$ cat src/rtl/slot_pkg.sv
// Shared types and default constants for the slot reel spinner.
package slot_pkg;

  localparam int unsigned SYM_W        = 4;
  localparam int unsigned NUM_SYM_DEF  = 10;
  localparam int unsigned TICK_DIV_DEF = 4;
  localparam int unsigned STEP1_DEF    = 1;
  localparam int unsigned STEP2_DEF    = 3;
  localparam int unsigned STEP3_DEF    = 7;

  // Encoding name counts how many reels are still spinning.
  typedef enum logic [2:0] {
    IDLE  = 3'd0,
    SPIN3 = 3'd1,
    SPIN2 = 3'd2,
    SPIN1 = 3'd3,
    DONE  = 3'd4
  } state_t;

endpackage

$ cat src/rtl/slot_reel.sv
// One reel: symbol register that advances by STEP modulo NUM_SYM when adv is high.
module slot_reel
  import slot_pkg::*;
#(
  parameter int unsigned NUM_SYM = NUM_SYM_DEF,
  parameter int unsigned STEP    = STEP1_DEF
) (
  input  logic             clk,
  input  logic             rst,
  input  logic             adv,
  output logic [SYM_W-1:0] sym
);

  localparam int unsigned SUM_W = SYM_W + 1;

  logic [SUM_W-1:0] sum;

  // Sum needs one extra bit: sym + STEP can reach 2*NUM_SYM-2.
  assign sum = {1'b0, sym} + SUM_W'(STEP);

  always_ff @(posedge clk or posedge rst) begin
    if (rst) begin
      sym <= '0;
    end else if (adv) begin
      sym <= SYM_W'((sum >= SUM_W'(NUM_SYM)) ? sum - SUM_W'(NUM_SYM) : sum);
    end
  end

endmodule

$ cat src/rtl/slot_reel_spinner.sv
// Three-reel spinner: prescaled reel advance, button edge detect, stop-sequencing FSM
// and registered win compare feeding the win/lose display.
module slot_reel_spinner
  import slot_pkg::*;
#(
  parameter int unsigned NUM_SYM  = NUM_SYM_DEF,
  parameter int unsigned TICK_DIV = TICK_DIV_DEF,
  parameter int unsigned STEP1    = STEP1_DEF,
  parameter int unsigned STEP2    = STEP2_DEF,
  parameter int unsigned STEP3    = STEP3_DEF
) (
  input  logic             clk,
  input  logic             rst,
  input  logic             start,
  input  logic             stop,
  output logic [SYM_W-1:0] reel1,
  output logic [SYM_W-1:0] reel2,
  output logic [SYM_W-1:0] reel3,
  output logic [2:0]       spinning,
  output logic             result_valid,
  output logic             win
);

  localparam int unsigned CNT_W = (TICK_DIV > 1) ? $clog2(TICK_DIV) : 1;

  state_t           state;
  logic             start_prev;
  logic             stop_prev;
  logic [CNT_W-1:0] cnt;
  logic             start_edge;
  logic             stop_edge;
  logic             accept;
  logic             tick;
  logic [2:0]       frz;
  logic [2:0]       adv;

  assign start_edge = start & ~start_prev;
  assign stop_edge  = stop & ~stop_prev;
  assign accept     = start_edge && ((state == IDLE) || (state == DONE));
  assign tick       = (cnt == CNT_W'(TICK_DIV - 1));

  // Reel being frozen this cycle must not take a coincident tick.
  always_comb begin
    frz = 3'b000;
    if (stop_edge) begin
      case (state)
        SPIN3:   frz = 3'b001;
        SPIN2:   frz = 3'b010;
        SPIN1:   frz = 3'b100;
        default: frz = 3'b000;
      endcase
    end
  end

  assign adv = spinning & ~frz & {3{tick}};

  // Prescaler restarts on an accepted start so the first tick lands TICK_DIV clocks later.
  always_ff @(posedge clk or posedge rst) begin
    if (rst) begin
      cnt <= '0;
    end else if (accept || tick) begin
      cnt <= '0;
    end else begin
      cnt <= cnt + CNT_W'(1);
    end
  end

  always_ff @(posedge clk or posedge rst) begin
    if (rst) begin
      state        <= IDLE;
      start_prev   <= 1'b0;
      stop_prev    <= 1'b0;
      spinning     <= 3'b000;
      result_valid <= 1'b0;
      win          <= 1'b0;
    end else begin
      start_prev <= start;
      stop_prev  <= stop;
      case (state)
        IDLE, DONE: begin
          if (accept) begin
            state        <= SPIN3;
            spinning     <= 3'b111;
            result_valid <= 1'b0;
            win          <= 1'b0;
          end
        end
        SPIN3: begin
          if (stop_edge) begin
            state    <= SPIN2;
            spinning <= 3'b110;
          end
        end
        SPIN2: begin
          if (stop_edge) begin
            state    <= SPIN1;
            spinning <= 3'b100;
          end
        end
        SPIN1: begin
          if (stop_edge) begin
            state        <= DONE;
            spinning     <= 3'b000;
            result_valid <= 1'b1;
            win          <= (reel1 == reel2) && (reel2 == reel3);
          end
        end
        default: begin
          state    <= IDLE;
          spinning <= 3'b000;
        end
      endcase
    end
  end

  slot_reel #(.NUM_SYM(NUM_SYM), .STEP(STEP1)) u_reel1 (
    .clk (clk), .rst (rst), .adv (adv[0]), .sym (reel1)
  );

  slot_reel #(.NUM_SYM(NUM_SYM), .STEP(STEP2)) u_reel2 (
    .clk (clk), .rst (rst), .adv (adv[1]), .sym (reel2)
  );

  slot_reel #(.NUM_SYM(NUM_SYM), .STEP(STEP3)) u_reel3 (
    .clk (clk), .rst (rst), .adv (adv[2]), .sym (reel3)
  );

endmodule
$ cat config.mk
export PLATFORM = asap7
export DESIGN_NAME = slot_reel_spinner
export DESIGN_NICKNAME = d
export VERILOG_FILES = /design/src/rtl/slot_pkg.sv /design/src/rtl/slot_reel.sv /design/src/rtl/slot_reel_spinner.sv
export SDC_FILE = /design/constraint.sdc
export NUM_CORES = 1
export LEC_CHECK = 0
export ABC_CLOCK_PERIOD_IN_PS = 187
export BUFFER_PORTS_ARGS = -buffer_cell BUFx2_ASAP7_75t_R
export CAP_MARGIN = 20
export CORE_AREA = 1 1 7.4 8.2
export CORNER = BC
export DETAILED_ROUTE_END_ITERATION = 16
export DIE_AREA = 0 0 8.4 9.2
export GPL_TIMING_DRIVEN = 0
export PLACE_DENSITY_LB_ADDON = 0.1
export SYNTH_ARGS = -nofsm -noshare
export SYNTH_HDL_FRONTEND = slang
export SYNTH_SLANG_ARGS = --single-unit
$ cat constraint.sdc
# times in ps, capacitances in fF
create_clock -name clk -period 187 [get_ports clk]
set_clock_uncertainty 15 [all_clocks]
set_input_delay 28.05 -clock clk [delete_from_list [all_inputs] [get_ports clk]]
set_output_delay 28.05 -clock clk [all_outputs]
set_load 1 [all_outputs]
# Word-level counts from Yosys, hierarchy flattened
# Index checks and enable logic that the tools add are counted.
[classes]
addsub = 7
n_mul = 0
div_mod_pow = 0
order_cmp = 3
n_eq_ne = 11
n_shift = 0
mux = 20
n_bitwise = 7
n_reduce_logical = 9
[ops]
columns = ["cell", "count"]
rows = [
  ["$mux 3", 8],
  ["$pmux 3 s4", 2],
  ["$ge 5x4->1 const B", 3],
  ["$mux 4", 3],
  ["$sub 4x4->4 const B", 3],
  ["$pmux 3 s3", 1],
  ["$eq 4x4->1", 2],
  ["$ne 2x2->1 const B", 4],
  ["$and 3x3->3", 2],
  ["$eq 3x2->1 const B", 2],
  ["$add 4x1->5 const B", 1],
  ["$add 4x2->5 const B", 1],
  ["$add 4x3->5 const B", 1],
  ["$pmux 1 s2", 2],
  ["$reduce_and 4->1", 1],
  ["$eq 3x1->1 const B", 1],
  ["$eq 3x3->1 const B", 1],
  ["$logic_not 3->1", 1],
  ["$mux 1", 3],
  ["$not 3->3", 1],
  ["$reduce_and 3->1", 1],
  ["$add 2x1->2 const B", 1],
  ["$and 1x1->1", 2],
  ["$eq 2x2->1 const B", 1],
  ["other kinds (6)", 9],
]
[totals]
ff_bits = 24
latchBits = 0
ramBits = 0
romBits = 0
elab_cells = 67
memories = 0

# Logic depth before layout (Yosys ltp)
# Gate-level depths: netlist (run 1).
[logic_depth]
ltp_word = 6
mapped_depth = 6
ltp_nobuf = 4

# Cells and area by module
# From an unflattened synthesis (run 1), not the netlist that was laid out.
[unflattened]
hier_cells = 152
hier_area_um2 = 21.476
[modules_own_cells]
columns = ["module", "n_inst", "cells_each", "area_each_um2", "seq_area_each_um2"]
rows = [
  ["slot_reel_spinner", 1, 71, 10.104, 4.549],
  ["slot_reel at u_reel2", 1, 27, 3.907, 1.516],
  ["slot_reel at u_reel1", 1, 27, 3.747, 1.516],
  ["slot_reel at u_reel3", 1, 27, 3.718, 1.516],
]

# Worst setup path after synthesis (run 1)
# No wires, ideal clock.
[synth_path]
path_type = "flip-flop to flip-flop"
startpoint = "register state[2]"
endpoint = "register u_reel3.sym[1]"
arrival_time_ps = 162.1
slack_ps = -4.7
stages_incl_launch_ff = 5
n_path_buf = 0
period_less_slack_ps = 191.7
path_cell_list = "DFFASRHQNx1 -> NAND3x1 -> OA31x2 -> AND5x1 -> OR4x1"
[synth_via]
elab_chain_len = 6
word_cells_on_any_way = 8
classes_between = "eq/ne (3); mux (2); bitwise (3)"
[synth_lines]
columns = ["item", "line_no", "source"]
rows = [
  ["start, declared", "slot_reel_spinner.sv:26", "state_t state;"],
  ["start signal, assigned", "slot_reel_spinner.sv:70", "state <= IDLE;"],
  ["start signal, assigned", "slot_reel_spinner.sv:82", "state <= SPIN3;"],
  ["start signal, assigned", "slot_reel_spinner.sv:90", "state <= SPIN2;"],
  ["$eq 3x2->1 or $eq 3x1->1 (tied branches)", "slot_reel_spinner.sv:46", "case (state)"],
  ["$pmux 3 s3 *", "slot_reel_spinner.sv:46", ""],
  ["$mux 3 *", "slot_reel_spinner.sv:45", "if (stop_edge) begin"],
  ["$not 3->3 *", "slot_reel_spinner.sv:55", "assign adv = spinning & ~frz & {3{tick}};"],
  ["$and 3x3->3 * (2 in a row)", "slot_reel_spinner.sv:55", ""],
  ["end signal, assigned", "slot_reel.sv:25", "sym <= SYM_W'((sum >= SUM_W'(NUM_SYM)) ? sum - SUM_W'(NUM_SYM) : sum);"],
  ["end, declared", "slot_reel.sv:11", "output logic [SYM_W-1:0] sym"],
]
# Mark *: on every way between the ends. The rest lies on a longest branch, timed or not.
# A chain may end at the register's enable or synchronous reset.

# Final worst setup path (run 1)
[layout_path]
startpoint = "register state[2]"
endpoint = "register u_reel1.sym[2]"
[layout_via]
elab_chain_len = 6
word_cells_on_any_way = 8
classes_between = "eq/ne (3); mux (2); bitwise (3)"
[layout_lines]
columns = ["item", "line_no"]
rows = [
  ["$eq 3x2->1 or $eq 3x1->1 (tied branches)", "slot_reel_spinner.sv:46"],
  ["$pmux 3 s3 *", "slot_reel_spinner.sv:46"],
  ["$mux 3 *", "slot_reel_spinner.sv:45"],
  ["$not 3->3 *", "slot_reel_spinner.sv:55"],
  ["$and 3x3->3 * (2 in a row)", "slot_reel_spinner.sv:55"],
  ["end signal, assigned", "slot_reel.sv:25"],
  ["end, declared", "slot_reel.sv:11"],
]
# Marked as above.

==> flow_metrics.py, run 1 <==
metrics = {
    "run_status": {
        "status": "finished clean",
    },
    "synth": {
        "synthSimpleGateAreaFrac_pct": 22.60,
        "synth-seq-area-share_pct": 40.76,
        "synth_comb_area_leader": "simple AND/OR/NAND/NOR gates",
        "synthXorXnorAreaFrac_pct": 5.029,
        "yosys_warnings": 1,
        "synthAdderAreaFrac_pct": 0.5879,
        "synthDominantCellAreaShare_pct": 40.76,
        "yosys.area.top_type": "DFFASRHQNx1",
        "avgSynthCellArea_um2": 0.1404,
        "yosysUniqueCellTypes": 34,
        "syn-cell-area_um2": 22.32,
        "synth_area_leaders": "DFFASRHQNx1 41%, NOR2x1 5.5%, XNOR2x2 5.0%",
        "synth_compound_area_share_pct": 19.99,
        "netlist_instances": 159,
        "ys_seq_elements": 24,
    },
    "final_layout": {
        "finalInstanceArea_um2": 28.23,
        "syn_to_final_growth_pct": 26.45,
        "final_cell_count_no_fill": 276,
        "fillers": 247,
        "seq_area_um2": 9.098,
        "layout-drive-gt1-share_pct": 38.39,
        "multi_input_area_um2": 10.89,
        "final_nets": 229,
        "utilization_pct": 63.10,
        "diodes": 0,
    },
    "floorplan": {
        "initial_core_util_pct": 49.90,
        "core.rowCount": 26,
        "die_h_um": 9.200,
        "coreArea_um2": 44.73,
        "die_width_um": 8.400,
        "die-area_um2": 77.28,
        "ioPinCount": 21,
    },
    "setup_path": {
        "startpoint": "state[2]",
        "worstRegToRegCells": 5,
        "crit_fanout": 7,
        "r2r_end": "u_reel1.sym[2]",
        "critPathLaunchType": "register",
        "crit_type": "reg -> reg",
        "reg2reg_slack_ps": 0.5,
        "worst_ep_arrival_time_ps": 209,
        "r2r_start": "state[2]",
        "crit_end": "u_reel1.sym[2]",
        "cp.required_ps": 210,
        "cp-end-kind": "register",
    },
    "drt": {
        "drt_wl_total_um": 426,
        "wl_per_cell_um": 1.543,
        "drc_errors": 0,
        "via_per_inst": 5.938,
        "first_pass_iters": 3,
        "first_iter_violations": 28,
        "num_vias": 1639,
        "postRouteAntennaNets": 0,
    },
    "timing": {
        "fmax_ghz": 5.362,
        "min_period_over_period_pct": 99.74,
        "rsz0062_at_grt": "yes",
        "setup_viol": 0,
        "slew_violations": 0,
        "worstMarginPinSlew_ps": 152.5,
        "fin_crit_ps": 186.5,
        "hold_violations": 0,
        "relSlewSlack_pct": 52.34,
        "holdWs_ps": 3.050,
    },
    "power": {
        "cellPowerDensity_mw_per_mm2": 47170,
        "vdd_drop_max_uv": 7842,
        "leakage_nw": 14.59,
        "power_mw": 1.331,
    },
    "clocking": {
        "clock-sinks": 24,
        "clockRootBuffer": "BUFx2",
        "tritoncts": "built",
        "cts_buffer_depth": 2,
        "cts_made_buffers": 3,
        "htreeDepth": 1,
        "clkSlewWorstSetupHoldPaths_ps": 32,
        "clk_latency_ps": 38,
    },
    "grt": {
        "grt_max_degree": 25,
        "grt_use_total_pct": 7.029,
        "grt_pass1_vias": 1592,
        "overflow": 0,
        "grt_first_pass_wirelength_um": 695,
    },
    "placement": {
        "postPlaceCellArea_um2": 26.43,
        "dpl.cell_count": 254,
        "numPortBuffers": 20,
        "place_hpwl_um": 303.6,
        "place_congestion": 0.5149,
    },
    "hold_path": {
        "min_path_type": "in -> reg",
    },
    "run": {
        "max_cap_violations": 0,
    },
}
[per-layer routing]
layer,global-route usage [%],up-vias,routed length (µm)
M7,0,-,0
M6,0,0,0
M5,2.510,0,14
M4,1.651,15,23
M3,16.14,73,244
M2,13.50,913,144
M1,-,638,-
[synth_stat cells, drive strengths merged]
library cell and count:
XNOR2 7, AO32 2, OA31 2, OR4 2
AO221 3, AND3 10, BUF 14, DFFASRHQN 24
NAND3 1, OAI21 7, OR3 3, OA211 3
AO21 10, OR2 3, AO22 1, MAJ 1
AND2 4, AOI211 1, TIEHI 1, NOR2 14
INV 21, AOI21 5, AND4 4, NOR3 2
NAND2 7, OA21 4, AND5 3
[worst min path at each step]
stage	startpoint	end	cells after the start
3_5_place_dp	start	start_prev	1
2_1_floorplan	start	start_prev	0
3_3_place_gp	start	start_prev	1
4_1_cts	stop	stop_prev	3
6_report	stop	stop_prev	3
5_1_grt	stop	stop_prev	3
[registers in the layout, summed over array words and instances, names as in the netlist]
name / count
u_reel2.sym: 4
win: 1
start_prev: 1
cnt: 2
state: 3
u_reel3.sym: 4
u_reel1.sym: 4
result_valid: 1
spinning: 3
stop_prev: 1
[power breakdown]
group,internal (mW),switching (mW),leakage (nW)
combinational,0.450,0.421,11.6
sequential,0.310,0.0616,2.78
clock,0.0252,0.0629,0.179
total,0.786,0.546,14.6
[metrics by stage]
step / worst slack, ps / setup TNS (ps)
finish: 0.4939 / 0
floorplan: -0.4113 / -0.4113
detailed placement: -8.716 / -13.15
CTS: -2.605 / -5.271
global route: -0.4942 / -0.5201
global placement: -6.658 / -10.33
[placed cells by master (no fill, tap or decap), types with 3 or more instances in the layout]
cell type,netlist,final
AO21x1,10,10
NAND2x1,7,7
AND4x1,3,3
OR3x1,3,3
NOR2x1,14,14
BUFx2,7,34
AND2x2,4,4
OAI21x1,7,7
OA21x2,4,4
AND5x1,3,3
TIEHIx1,1,24
DFFASRHQNx1,24,24
BUFx6f,4,5
AOI21x1,5,5
OR2x2,3,3
BUFx3,2,16
AND3x1,10,10
INVx1,19,18
OA211x2,3,3
XNOR2x2,7,7
[cell type report]
cell class              count  share of cell area [%]
plain buffers              11                   3.512
clock buffers               3                  0.7748
clock inverters             1                  0.2583
inverters                  21                   3.512
multi-input cells          99                   38.58
flip-flops and latches     24                   32.23
well taps                  52                   5.372
tie cells                  24                   3.719
repair buffers             41                   12.04
[worst max-delay path: stages (launching register included)]
cell,delay (ps)
DFFASRHQNx1,61
AND4x2,22
AO21x1,17
BUFx6f,15
OR4x1,28
OA211x2,27
[logic make-up after synthesis]
family | after synthesis
adders and majority gates | 1
DFF | 24
buffers and inverters | 35
AOI/OAI and AO/OA | 38
other | 1
and+or+nand+nor | 53
xor gates and xnor gates | 7
[timing repair]
item                                    CTS  global route
hold buffers                              5             0
setup buffers                             9             7
hold endpoints to repair                  2             0
resized for setup                         1             2
pin swaps                                 4             2
endpoints found under the setup margin    6             9
(Power assumes the default switching activity.)
==> inputs of run 2 (changes only) <==
--- a/config.mk
+++ b/config.mk
@@ -5,13 +5,13 @@
 export SDC_FILE = /design/constraint.sdc
 export NUM_CORES = 1
 export LEC_CHECK = 0
-export ABC_CLOCK_PERIOD_IN_PS = 187
+export ABC_CLOCK_PERIOD_IN_PS = 230
 export BUFFER_PORTS_ARGS = -buffer_cell BUFx2_ASAP7_75t_R
 export CAP_MARGIN = 20
-export CORE_AREA = 1 1 7.4 8.2
+export CORE_AREA = 1 1 7.2 8
 export CORNER = BC
 export DETAILED_ROUTE_END_ITERATION = 16
-export DIE_AREA = 0 0 8.4 9.2
+export DIE_AREA = 0 0 8.2 9
 export GPL_TIMING_DRIVEN = 0
 export PLACE_DENSITY_LB_ADDON = 0.1
 export SYNTH_ARGS = -nofsm -noshare
==> constraint.sdc (replaced) <==
# times in ps, capacitances in fF
create_clock -name clk -period 230 [get_ports clk]
set_clock_uncertainty 15 [all_clocks]
set_input_delay 34.5 -clock clk [delete_from_list [all_inputs] [get_ports clk]]
set_output_delay 34.5 -clock clk [all_outputs]
set_load 1 [all_outputs]
==> flow_metrics.py, run 2 (synthesized netlist as in run 1, its figures left out) <==
metrics = {
    "run_status": {
        "status": "finished clean",
    },
    "hold_path": {
        "holdPathStages": 3,
        "hold-path-endpoint": "start_prev",
        "min_path_type": "in -> reg",
        "min_from": "start",
    },
    "drt": {
        "via_per_inst": 6.027,
        "wl_per_cell_um": 1.515,
        "first_pass_iters": 4,
        "postRouteAntennaNets": 0,
        "first_iter_violations": 26,
        "num_vias": 1567,
        "drc_errors": 0,
        "drt_wl_total_um": 394,
    },
    "floorplan": {
        "initial_core_util_pct": 53.72,
        "die_width_um": 8.200,
        "coreArea_um2": 41.55,
        "die_h_um": 9,
        "core.rowCount": 25,
        "die-area_um2": 73.80,
        "ioPinCount": 21,
    },
    "grt": {
        "m4_usage_pct": 1.966,
        "grt_use_total_pct": 6.884,
        "grt_first_pass_wirelength_um": 648,
        "grt_pass1_vias": 1488,
        "grt_max_degree": 25,
        "top_usage_layer": "M3",
        "grt_util_m2_pct": 13.42,
        "grt.m3_usage_pct": 15.66,
        "overflow": 0,
    },
    "setup_path": {
        "r2r_end": "u_reel3.sym[1]",
        "critPathLaunchType": "register",
        "cp-end-kind": "register",
        "crit_type": "reg -> reg",
        "r2r_start": "state[2]",
        "cp.required_ps": 239,
        "worstRegToRegCells": 4,
        "worst_ep_arrival_time_ps": 217,
        "crit_fanout": 9,
        "reg2reg_slack_ps": 22,
    },
    "clocking": {
        "cts_buffer_depth": 2,
        "clkSlewWorstSetupHoldPaths_ps": 30,
        "htreeDepth": 1,
        "clockRootBuffer": "BUFx2",
        "cts_setup_buffers": 0,
        "tritoncts": "built",
        "cts_resized": 0,
        "clock-sinks": 24,
        "clk_latency_ps": 36,
        "cts_made_buffers": 3,
    },
    "timing": {
        "setup_viol": 0,
        "relSlewSlack_pct": 51.67,
        "holdWs_ps": 6.756,
        "setup_ws_ps": 21.58,
        "slew_violations": 0,
        "fmax_ghz": 4.798,
        "worstMarginPinSlew_ps": 154.6,
        "fin_tns_setup_ps": 0,
        "hold_violations": 0,
        "min_period_over_period_pct": 90.62,
        "rsz0062_at_grt": "no",
        "fin_crit_ps": 208.4,
    },
    "power": {
        "vdd_drop_max_uv": 6456,
        "cellPowerDensity_mw_per_mm2": 39010,
        "leakage_nw": 13.24,
    },
    "run": {
        "max_cap_violations": 0,
    },
    "final_layout": {
        "seq_area_um2": 9.098,
        "final_cell_mix": "34 x BUFx2, 24 x DFFASRHQNx1, 24 x TIEHIx1",
        "diodes": 0,
        "utilization_pct": 64.81,
        "fillers": 251,
        "final_nets": 215,
        "multi_input_area_um2": 10.76,
        "top_regs": "u_reel1.sym (4), u_reel2.sym (4), u_reel3.sym (4)",
        "syn_to_final_growth_pct": 20.64,
        "final_common_cell": "BUFx2",
        "layout-drive-gt1-share_pct": 33.33,
    },
    "placement": {
        "numPortBuffers": 20,
        "place_congestion": 0.5047,
        "place_hpwl_um": 300.7,
        "place_ws_ps": 28.61,
    },
}
-- run 2: cell count changes in the layout (fill, tap and decap cells not counted) --
cell | before | now
BUFx3 | 16 | 2
BUFx6f | 5 | 4
BUFx8 | 0 | 2
INVx1 | 18 | 19
INVx2 | 2 | 1
INVx3 | 1 | 0
NAND3x1 | 0 | 1
NAND3x2 | 1 | 0
-- run 2: area by class of cell --
class / count / share of cell area, %
plain buffers: 14 / 5.360
clock buffers: 4 / 1.462
inverters: 21 / 3.627
multi-input cells: 99 / 39.96
flip-flops and latches: 24 / 33.78
well taps: 50 / 5.414
tie cells: 24 / 3.898
repair buffers: 24 / 6.497
-- run 2: report_power, final --
part | total (mW) | internal [mW] | switching, mW
Sequential | 0.297 | 0.252 | 0.0447
Combinational | 0.669 | 0.334 | 0.334
Clock | 0.0852 | 0.0374 | 0.0478
Total | 1.05 | 0.624 | 0.427
-- run 2: worst max path at each step --
stage / start / endpoint / slack (ps) / cells past startpoint
6_report: state[2] / u_reel3.sym[1] / 22 / 4
4_1_cts: state[2] / u_reel3.sym[1] / 23 / 4
2_1_floorplan: state[2] / u_reel3.sym[1] / 38 / 4
3_5_place_dp: state[2] / u_reel3.sym[1] / 29 / 4
5_1_grt: state[2] / u_reel3.sym[1] / 18 / 4
3_3_place_gp: state[2] / u_reel3.sym[1] / 31 / 4
-- run 2: layer usage --
metal,up-vias,routed length (µm)
M7,-,0
M3,62,217
M2,879,140
M4,15,23
M1,611,-
M6,0,0
M5,0,13
-- run 2: repair_timing --
action,in CTS,in global routing
endpoints found under the setup margin,0,0
hold endpoints to repair,2,0
hold buffers,4,0
-- run 2: per-stage QoR --
step	cell area, µm²	std cells	power, mW
CTS	26.93	260	1.054
detailed placement	26.24	252	0.9682
floorplan	23.33	182	0.8586
global route	26.93	260	1.089
global placement	26.24	252	0.9555
finish	26.93	260	1.050
-- run 2: worst max-delay path, stage by stage (launching register included) --
cell and delay [ps]:
DFFASRHQNx1 57, NAND3x1 37, OA31x2 40, AND5x1 32, OR4x1 13
